--- config.mk ---
export PLATFORM = ihp-sg13g2
export DESIGN_NAME = alu_4bit
export DESIGN_NICKNAME = d
export VERILOG_FILES = /design/src/rtl/alu_pkg.sv /design/src/rtl/alu_4bit_core.sv /design/src/rtl/alu_4bit.sv
export SDC_FILE = /design/constraint.sdc
export NUM_CORES = 1
export LEC_CHECK = 0
export BUFFER_PORTS_ARGS = -buffer_cell sg13g2_buf_4
export CORE_AREA = 30 30 93 96
export CTS_CLUSTER_SIZE = 8
export DETAILED_ROUTE_END_ITERATION = 12
export DIE_AREA = 0 0 123 126
export PLACE_DENSITY = 0.76
export RECOVER_POWER = 100
export SLEW_MARGIN = 0
export SYNTH_ARGS = -nofsm -noshare
export SYNTH_HDL_FRONTEND = slang
export SYNTH_SLANG_ARGS = --single-unit
--- constraint.sdc ---
create_clock -name clk -period 2.05 [get_ports clk]
set_clock_uncertainty 0.15 [all_clocks]
set_input_delay 0.41 -clock clk [delete_from_list [all_inputs] [get_ports clk]]
set_output_delay 0.41 -clock clk [all_outputs]
set_load 0.1 [all_outputs]
--- src/rtl/alu_pkg.sv ---
// Shared opcode encoding and operand width for the 4-bit ALU slice.
package alu_pkg;
  localparam int ALU_W = 4;

  typedef enum logic [2:0] {
    ALU_ADD = 3'b000,
    ALU_SUB = 3'b001,
    ALU_AND = 3'b010,
    ALU_OR  = 3'b011,
    ALU_XOR = 3'b100,
    ALU_NOT = 3'b101,
    ALU_SHL = 3'b110,
    ALU_SHR = 3'b111
  } alu_op_e;
endpackage

--- src/rtl/alu_4bit_core.sv ---
// Combinational opcode decode and datapath; f carries carry/borrow/shift-out in its MSB.
module alu_4bit_core
  import alu_pkg::*;
#(
  parameter int WIDTH = ALU_W
) (
  input  logic [WIDTH-1:0] a,
  input  logic [WIDTH-1:0] b,
  input  logic [2:0]       opcode,
  output logic [WIDTH:0]   f,
  output logic             zero
);
  logic [WIDTH:0] ax, bx;

  assign ax = {1'b0, a};
  assign bx = {1'b0, b};

  // SUB wraps in WIDTH+1 bits, so the MSB reads as a borrow whenever a < b.
  always_comb begin
    f = '0;
    case (alu_op_e'(opcode))
      ALU_ADD: f = ax + bx;
      ALU_SUB: f = ax - bx;
      ALU_AND: f = ax & bx;
      ALU_OR:  f = ax | bx;
      ALU_XOR: f = ax ^ bx;
      ALU_NOT: f = {1'b0, ~a};
      ALU_SHL: f = {a, 1'b0};
      ALU_SHR: f = {1'b0, a >> 1};
    endcase
  end

  assign zero = (f == '0);
endmodule

--- src/rtl/alu_4bit.sv ---
// Enable-gated result register around the ALU core; one-cycle latency.
module alu_4bit
  import alu_pkg::*;
#(
  parameter int WIDTH = ALU_W
) (
  input  logic             clk,
  input  logic             rst,
  input  logic [WIDTH-1:0] a,
  input  logic [WIDTH-1:0] b,
  input  logic [2:0]       opcode,
  input  logic             en,
  output logic [WIDTH:0]   result,
  output logic             valid,
  output logic             zero
);
  logic [WIDTH:0] f;
  logic           f_zero;

  alu_4bit_core #(.WIDTH(WIDTH)) u_core (
    .a      (a),
    .b      (b),
    .opcode (opcode),
    .f      (f),
    .zero   (f_zero)
  );

  // Result and zero hold while disabled; valid only marks the cycle after a capture.
  always_ff @(posedge clk or posedge rst) begin
    if (rst) begin
      result <= '0;
      zero   <= 1'b0;
      valid  <= 1'b0;
    end else begin
      valid <= en;
      if (en) begin
        result <= f;
        zero   <= f_zero;
      end
    end
  end
endmodule

==> results of run 1 <==
[final cells by class]
type                    instances  share of cell area, %
inverters                       9                   2.40
multi-input cells             125                   62.1
repair buffers                 37                   17.1
clock inverters                 1                  0.267
flip-flops and latches          7                   16.8
clock buffers                   3                   1.34
[final timing paths]
| kind | from | endpoint | slack, ns |
|---|---|---|---|
| worst min register to register | zero | zero | 0.14 |
| worst max register to register | result[1] | result[1] | 1.48 |
| worst max-delay path | opcode[1] | zero | 0.24 |
| min in group asynchronous | rst | result[3] | 0.60 |
| max in group asynchronous | rst | result[1] | 1.13 |
| worst min-delay path | zero | zero | 0.14 |
[sequential cells by signal, indices dropped and copies added, names as in the netlist]
signal / flops
zero: 1
valid: 1
result: 5
[where the power goes]
part / internal, uW / switching, uW
logic: 63.2 / 137
registers: 204 / 4.47
clock network: 30.3 / 28.3
[logic make-up after synthesis]
kind of cell / share of synthesized area, %
mux: 6.14
xor+xnor: 5.73
flops: 19.3
compound gates: 26.1
buf+inv: 9.01
simple gates: 33.7
[tightest hold or removal path, cell delays in order (launching register included)]
cell and delay (ns):
dfrbpq_1 0.18, nand2b_1 0.04, o21ai_1 0.04
[stage by stage]
stage,power [uW],instance area [sq um]
after floorplan,363,1770
after global placement,420,2080
after detailed placement,425,2080
after CTS,484,2110
after global routing,491,2040
final,467,2040
[layer usage]
metal	global-route usage (%)	routed length, um	up-vias
Metal4	0	81	0
Metal5	0	0	-
Metal3	5.76	1980	25
Metal2	9.80	2200	545
Metal1	-	-	604
[cell usage in the layout, fill, tap and decap left out, types with 2 or more instances in the layout]
cell,count
nor2b_1,7
nand3b_1,3
nand2_1,9
and2_1,2
or3_1,2
xnor2_1,5
a21oi_1,13
nand4_1,2
nand2b_1,6
mux2_1,6
buf_2,3
a221oi_1,7
xor2_1,2
a21o_1,2
or2_1,6
o21ai_1,18
a22oi_1,5
nor3_1,7
nand3_1,8
buf_4,10
dfrbpq_1,7
inv_1,10
nor2_1,14
buf_1,26
==> summary.txt, run 1 <==
Worst setup path
  • Slowest cell on crit path: a221oi_1
  • Family with the most delay on the worst path: compound AO/OA/AOI/OAI gates
  • CP Capture Type: flop
  • CP Class: primary input to flop
  • Worst stage delay on the critical path: 0.20 ns
  • Crit path max fanout: 7
  • Top cell by count, worst path: a221oi_1
  • Req. time, crit path: 1.92 ns
  • Startpoint types: primary input
  • Worst Path Arrival: 1.68 ns
  • Worst path bufs/invs: 3
  • WP depth: 9
  • Crit path cell chain: buf_1, buf_1, inv_1, a221oi_1, a221oi_1, xnor2_1, a221oi_1, nand4_1, o21ai_1
  • Cells on worst reg2reg path: 2

Synth
  • Top post-synthesis cells by area: dfrbpq_1 (19%), o21ai_1 (9.2%), a21oi_1 (6.7%), mux2_1 (6.1%), a221oi_1 (5.7%)
  • Post-synth top area cell: dfrbpq_1
  • Most frequent cells after synthesis: o21ai_1 (18), nor2_1 (14), a21oi_1 (13)
  • Sequential share of the synthesized area: 19.3%
  • Synth cell types: 26
  • Mapped Avg Cell Area: 11.5 sq um
  • Mapped cell area: 0.00177 sq mm
  • Share of the synthesized area in the top cell type: 19.3%
  • Synth warnings: 1
  • Prevailing post-synth register cell: dfrbpq_1
  • Flop and latch count out of synthesis: 7
  • Mapped Nets: 168
  • Synth Instances: 154
  • Cell with the most instances after synthesis: o21ai_1

Routing
  • Iter 0 DRT Violations: 130
  • DR vias: 1,174
  • Via density: 6.45
  • Wire length per cell: 23.4 um
  • ANT nets after route: 0
  • # DRC: 0
  • Drt pass-1 iters: 4
  • WL final: 4260 um

STA
  • Max-slew headroom: 82.7%
  • RSZ-0062 raised after global routing: false
  • Slew Limit Fails: 0
  • Final Setup Violations: 0
  • Hold Vio Cnt, Final: 0
  • Peak Freq: 551 MHz
  • Max-fanout violation count: 0
  • Worst hold margin: 0.138 ns
  • Final WS setup: 0.236 ns
  • Worst Tran Pin Value: 0.434 ns
  • Tmin final: 1.81 ns
  • Setup TNS: 0 ns
  • Tcrit/Tclk final: 88.5%

Floorplanning
  • Rows: 17
  • Io pins: 21
  • Die W: 123 um
  • Die H: 126 um
  • Initial Util: 44.2%
  • Tap cells: 0
  • Core area: 0.00401 sq mm
  • Die area: 0.0155 sq mm

Clocking
  • CTS Root Cell: buf_2
  • CTS Sinks: 7
  • CTS Buf Count: 3
  • Clock Pin Slew Worst Setup and Hold Paths: 0.04 ns
  • CTS tree: done
  • Clock latency on the worst-skew pair: 0.14 ns
  • CTS resizes: 0
  • CTS max path bufs: 2
  • Post-CTS setup buffer count: 0
  • CTS Hold Buffers Added: 0
  • H-tree levels: 1

Global routing
  • Gr usage total: 3.76%
  • First-pass GRT wire length: 6980 um
  • Vias in the first global route: 1,138
  • Largest net degree at the start of global routing: 9
  • Overflow after GRT: 0
  • Initial antenna violation count: 0

Layout
  • Post-Layout Cell Count: 182
  • Register area: 343 sq um
  • Share of cells above drive strength 1: 7.69%
  • Post-layout util: 50.8%
  • Antenna Cells: 0
  • Fillers: 257
  • NumNets Final: 197
  • Area of the multi-input gates: 0.00126 sq mm
  • Area Overhead vs Synth: 14.9%

Power and ir drop
  • Power Density: 229 mW/mm^2
  • Peak supply drop: 0.715 mV
  • P_leak: 0.129 uW

Placed design
  • Port buffer count: 20
  • Pre-CTS WS: 0.181 ns
  • Final HPWL DP: 3580 um
  • RePlAce Congestion: 0.512
  • DP Cell Count: 178

Min path
  • Hold path cells: 2
  • Worst min-delay path class: flop to flop

Job
  • Max-Cap Viols: 0

Status
  • Outcome: finished clean
Note: power is estimated with default switching activity, not from simulation.
==> run 2, diff against run 1 <==
==> constraint.sdc (replaced) <==
create_clock -name clk -period 2.05 [get_ports clk]
set_clock_uncertainty 0.15 [all_clocks]
set_input_delay 0.5125 -clock clk [delete_from_list [all_inputs] [get_ports clk]]
set_output_delay 0.5125 -clock clk [all_outputs]
set_load 0.1 [all_outputs]
==> run 2 against run 1 <==
  * Sequential share of layout area down 0.089 points
  * Final cell count is the same
  * Flip-flop and latch count stayed put
  * Setup slack better by 0.021 ns
  * Final area rose by 0.53%
  * First-iteration DRC count decreased by 15%
  * Clock power rose by 3%
  * Die area stayed put
  * Wire length fell by 1.6%
  * Core utilization is 0.27 points higher
  * Power increased by 0.49%
  * Critical endpoint unchanged
  * Fmax up 1.2%
==> summary.txt, run 2 (synthesized netlist as in run 1, its figures left out) <==
Routing
  • WL final: 4190 um
  • Via density: 6.52
  • Metal3 Wirelength: 1920 um
  • Wire length per cell: 23.0 um
  • ANT nets after route: 0
  • Iter 0 DRT Violations: 110
  • # DRC: 0
  • DR vias: 1,186
  • Drt pass-1 iters: 4
  • Metal4 wire length: 207 um
  • Top Metal Used: Metal4
  • DRT Metal2 WL: 2070 um

Layout
  • NumNets Final: 197
  • Commonest non-fill, non-tap cell in the layout: buf_1
  • Largest regs: result: 5 flops, valid: 1 flops, zero: 1 flops
  • Antenna Cells: 0
  • Biggest register: result
  • Fillers: 249
  • Register area: 343 sq um
  • Area of the multi-input gates: 0.00127 sq mm
  • Post-Layout Cell Count: 182
  • Max FFs per register: 5
  • Area Overhead vs Synth: 15.6%
  • Share of cells above drive strength 1: 9.89%
  • Most frequent cells in the layout: buf_1 (23), o21ai_1 (18), nor2_1 (14), a21oi_1 (13)
  • Post-route design area: 0.00205 sq mm

STA
  • RSZ-0062 raised after global routing: false
  • Max-fanout violation count: 0
  • Setup TNS: 0 ns
  • Max-slew headroom: 82.7%
  • Peak Freq: 558 MHz
  • Tmin final: 1.79 ns
  • Worst Tran Pin Value: 0.433 ns
  • Tcrit/Tclk final: 87.4%
  • Final Setup Violations: 0
  • Hold Vio Cnt, Final: 0
  • Slew Limit Fails: 0

Clocking
  • Clock latency on the worst-skew pair: 0.15 ns
  • CTS Sinks: 7
  • Post-CTS setup buffer count: 0
  • CTS Root Cell: buf_2
  • CTS resizes: 0
  • CTS max path bufs: 2
  • H-tree levels: 1
  • CTS Buf Count: 3
  • CTS Hold Buffers Added: 0
  • CTS tree: done
  • Clock Pin Slew Worst Setup and Hold Paths: 0.04 ns

Global routing
  • Gr usage total: 3.65%
  • Vias in the first global route: 1,094
  • Overflow after GRT: 0
  • Largest net degree at the start of global routing: 9
  • First-pass GRT wire length: 6580 um
  • Initial antenna violation count: 0

Worst setup path
  • WP depth: 9
  • Slowest cell on crit path: a221oi_1
  • Family with the most delay on the worst path: compound AO/OA/AOI/OAI gates
  • Req. time, crit path: 1.92 ns
  • Worst stage delay on the critical path: 0.18 ns
  • Crit path max fanout: 8
  • Worst Path Arrival: 1.67 ns
  • FF-to-FF End: result[1]
  • CP Class: primary input to flop
  • CP Capture Type: flop
  • Cells on worst reg2reg path: 2
  • Crit path cell chain: buf_1, buf_1, nor2b_2, a221oi_1, a221oi_1, xnor2_1, a221oi_1, nand4_1, o21ai_1
  • Top cell by count, worst path: a221oi_1
  • Startpoint types: primary input
  • Worst r2r src: result[1]
  • Slack of the worst reg-to-reg path: 1.48 ns
  • Worst path bufs/invs: 2

Placed design
  • Final HPWL DP: 3550 um
  • DP Cell Count: 178
  • Placed cell areas: 0.00208 sq mm
  • RePlAce Congestion: 0.519
  • Port buffer count: 20

Power and ir drop
  • Peak supply drop: 0.970 mV
  • P_leak: 0.131 uW
  • Power Density: 229 mW/mm^2
  • Power Total: 470 uW

Floorplanning
  • Io pins: 21
  • Rows: 17
  • Die H: 126 um
  • Die area: 0.0155 sq mm
  • Tap cells: 0
  • Initial Util: 44.2%
  • Die W: 123 um
  • Core area: 0.00401 sq mm

Min path
  • Hold path cells: 2
  • Worst min-delay path class: flop to flop
  • Hold Startpoint: zero
  • WHS Endpoint: zero

Job
  • Max-Cap Viols: 0

Status
  • Outcome: finished clean
==> run 2: cell count changes in the layout (fill, tap and decap cells not counted) <==
cell	previous run	this run
buf_2	3	6
nand2b_1	6	5
buf_1	26	23
nand2b_2	0	1
==> run 2: worst register-to-register path, stage by stage (launching register included) <==
cell and delay (ns):
dfrbpq_1 0.19, inv_1 0.03, o21ai_1 0.07
==> run 2: worst max path at each step <==
| stage | from | slack, ns | to |
|---|---|---|---|
| 2_1_floorplan | opcode[2] | 0.37 | zero |
| 3_3_place_gp | a[1] | 0.22 | zero |
| 3_5_place_dp | opcode[2] | 0.18 | result[4] |
| 4_1_cts | a[1] | 0.34 | result[4] |
| 5_1_grt | opcode[2] | 0.11 | zero |
| 6_report | opcode[2] | 0.26 | zero |
==> run 2: power breakdown <==
group          internal, uW  switching [uW]
clock network          30.3            30.2
logic                  64.3             136
registers               204            4.60
==> run 2: per-layer routing <==
metal	vias up	track usage, %
Metal1	600	-
Metal2	531	9.50
Metal3	55	5.61
Metal4	0	0
Metal5	-	0
==> run 2: cell type report <==
cell class              count  area share, %
multi-input cells         125           62.0
repair buffers             37           17.3
flip-flops and latches      7           16.7
inverters                   9           2.39
clock buffers               3           1.33
clock inverters             1          0.266
==> run 2: metrics by stage <==
| step | hold slack (ns) | setup WS (ns) | util, % |
|---|---|---|---|
| floorplan | 0.395 | 0.366 | - |
| detailed placement | 0.135 | 0.182 | 51.9 |
| CTS | 0.150 | 0.339 | 52.7 |
| finish | 0.143 | 0.257 | 51.1 |
| global placement | 0.134 | 0.223 | 51.9 |
| global route | 0.166 | 0.111 | 51.1 |
==> run 3, diff against run 2 <==
--- a/config.mk
+++ b/config.mk
@@ -5,7 +5,7 @@
 export SDC_FILE = /design/constraint.sdc
 export NUM_CORES = 1
 export LEC_CHECK = 0
-export BUFFER_PORTS_ARGS = -buffer_cell sg13g2_buf_4
+export BUFFER_PORTS_ARGS = -buffer_cell sg13g2_buf_2
 export CORE_AREA = 30 30 93 96
 export CTS_CLUSTER_SIZE = 8
 export DETAILED_ROUTE_END_ITERATION = 12
==> constraint.sdc (replaced) <==
create_clock -name clk -period 2.1 [get_ports clk]
set_clock_uncertainty 0.15 [all_clocks]
set_input_delay 0.525 -clock clk [delete_from_list [all_inputs] [get_ports clk]]
set_output_delay 0.525 -clock clk [all_outputs]
set_load 0.1 [all_outputs]
==> run 3 against run 2 <==
  * Final cell count increased by 0.55%
  * Non-clock buffer count increased by 1
  * Critical path depth unchanged
  * Setup slack got worse by 0.021 ns
  * Critical endpoint unchanged
  * Largest power group unchanged
  * Highest routed layer unchanged
==> summary.txt, run 3 (synthesized netlist as in run 1, its figures left out) <==
Layout
  • NumNets Final: 198
  • Share of cells above drive strength 1: 7.65%
  • Largest regs: result: 5 flops, valid: 1 flops, zero: 1 flops
  • Max FFs per register: 5
  • Commonest non-fill, non-tap cell in the layout: buf_1
  • Most frequent cells in the layout: buf_1 (29), o21ai_1 (18), nor2_1 (14), a21oi_1 (13), buf_2 (12)
  • Area Overhead vs Synth: 12.1%
  • Antenna Cells: 0
  • Biggest register: result

Routing
  • Via density: 6.45
  • Metal4 wire length: 221 um
  • Iter 0 DRT Violations: 54
  • DRT Metal2 WL: 2010 um
  • DR vias: 1,180
  • Drt pass-1 iters: 4
  • Metal3 Wirelength: 1880 um
  • WL final: 4110 um
  • ANT nets after route: 0
  • # DRC: 0
  • Top Metal Used: Metal4
  • Wire length per cell: 22.4 um

Worst setup path
  • Startpoint types: primary input
  • Crit path max fanout: 8
  • CP Class: primary input to flop
  • Req. time, crit path: 1.97 ns
  • Worst Path Arrival: 1.73 ns
  • CP Capture Type: flop

Floorplanning
  • Rows: 17
  • Die H: 126 um
  • Tap cells: 0
  • Io pins: 21
  • Die area: 0.0155 sq mm
  • Die W: 123 um
  • Initial Util: 44.2%
  • Core area: 0.00401 sq mm

Placed design
  • Pre-CTS WS: 0.201 ns
  • RePlAce Congestion: 0.523
  • Port buffer count: 20
  • Final HPWL DP: 3570 um

Clocking
  • Post-CTS setup buffer count: 0
  • CTS Hold Buffers Added: 0
  • H-tree levels: 1
  • CTS tree: done
  • CTS resizes: 0
  • CTS Root Cell: buf_2
  • Clock latency on the worst-skew pair: 0.14 ns
  • CTS Buf Count: 3
  • CTS Sinks: 7
  • Clock Pin Slew Worst Setup and Hold Paths: 0.04 ns
  • CTS max path bufs: 2

Global routing
  • Initial antenna violation count: 0
  • Largest net degree at the start of global routing: 9
  • Overflow after GRT: 0
  • First-pass GRT wire length: 6540 um
  • Gr usage total: 3.52%
  • Vias in the first global route: 1,102

STA
  • Slew Limit Fails: 0
  • Tmin final: 1.86 ns
  • Max-fanout violation count: 0
  • Final Setup Violations: 0
  • Peak Freq: 537 MHz
  • RSZ-0062 raised after global routing: false
  • Hold Vio Cnt, Final: 0
  • Worst Tran Pin Value: 0.439 ns
  • Tcrit/Tclk final: 88.7%
  • Setup TNS: 0 ns
  • Max-slew headroom: 82.5%
  • Final WS setup: 0.237 ns

Status
  • Outcome: finished clean

Power and ir drop
  • P_leak: 0.128 uW
  • Power Total: 450 uW
  • Power Density: 226 mW/mm^2
  • Peak supply drop: 0.610 mV

Job
  • Max-Cap Viols: 0

Min path
  • Worst min-delay path class: flop to flop
run 3: critical path, cell delays in order:
cell and delay (ns):
buf_1 0.11, buf_1 0.18, buf_1 0.19, nor2_1 0.08, a221oi_1 0.20, nand2_1 0.09
nor3_1 0.13, nand4_1 0.14, o21ai_1 0.09
run 3: cell type report:
cell class	instances	area (sq um)
fillers	276	2020
multi-input cells	125	1270
flip-flops and latches	7	343
repair buffers	38	292
inverters	9	49.0
clock buffers	3	27.2
clock inverters	1	5.44
run 3: layer usage:
layer / vias to the layer above / GRT usage [%]
Metal3: 45 / 5.58
Metal4: 0 / 0
Metal5: - / 0
Metal2: 532 / 8.93
Metal1: 603 / -
run 3: worst paths after layout:
path                       startpoint        end  slack, ns  depth (start not counted)
setup reg to reg            result[2]  result[2]       1.54                          2
hold / removal              result[1]  result[1]       0.14                          2
max in group asynchronous         rst  result[2]       1.19                          2
min in group asynchronous         rst  result[1]       0.58                          2
setup / recovery            opcode[1]       zero       0.24                          9
hold reg to reg             result[1]  result[1]       0.14                          2
run 3: stage by stage:
| step | cell area, sq um | hold slack (ns) | cells | utilization [%] |
|---|---|---|---|---|
| 6_report | 1990 | 0.139 | 183 | 49.5 |
| 3_5_place_dp | 1980 | 0.131 | 179 | 49.3 |
| 2_1_floorplan | 1770 | 0.398 | 154 | - |
| 4_1_cts | 2010 | 0.145 | 183 | 50.1 |
| 3_3_place_gp | 1980 | 0.129 | 179 | 49.3 |
| 5_1_grt | 1990 | 0.157 | 183 | 49.5 |
run 3: where the power goes:
part	internal (uW)	switching [uW]	total (uW)
Sequential	199	4.54	204
Combinational	57.6	132	190
Clock	29.5	27.1	56.7
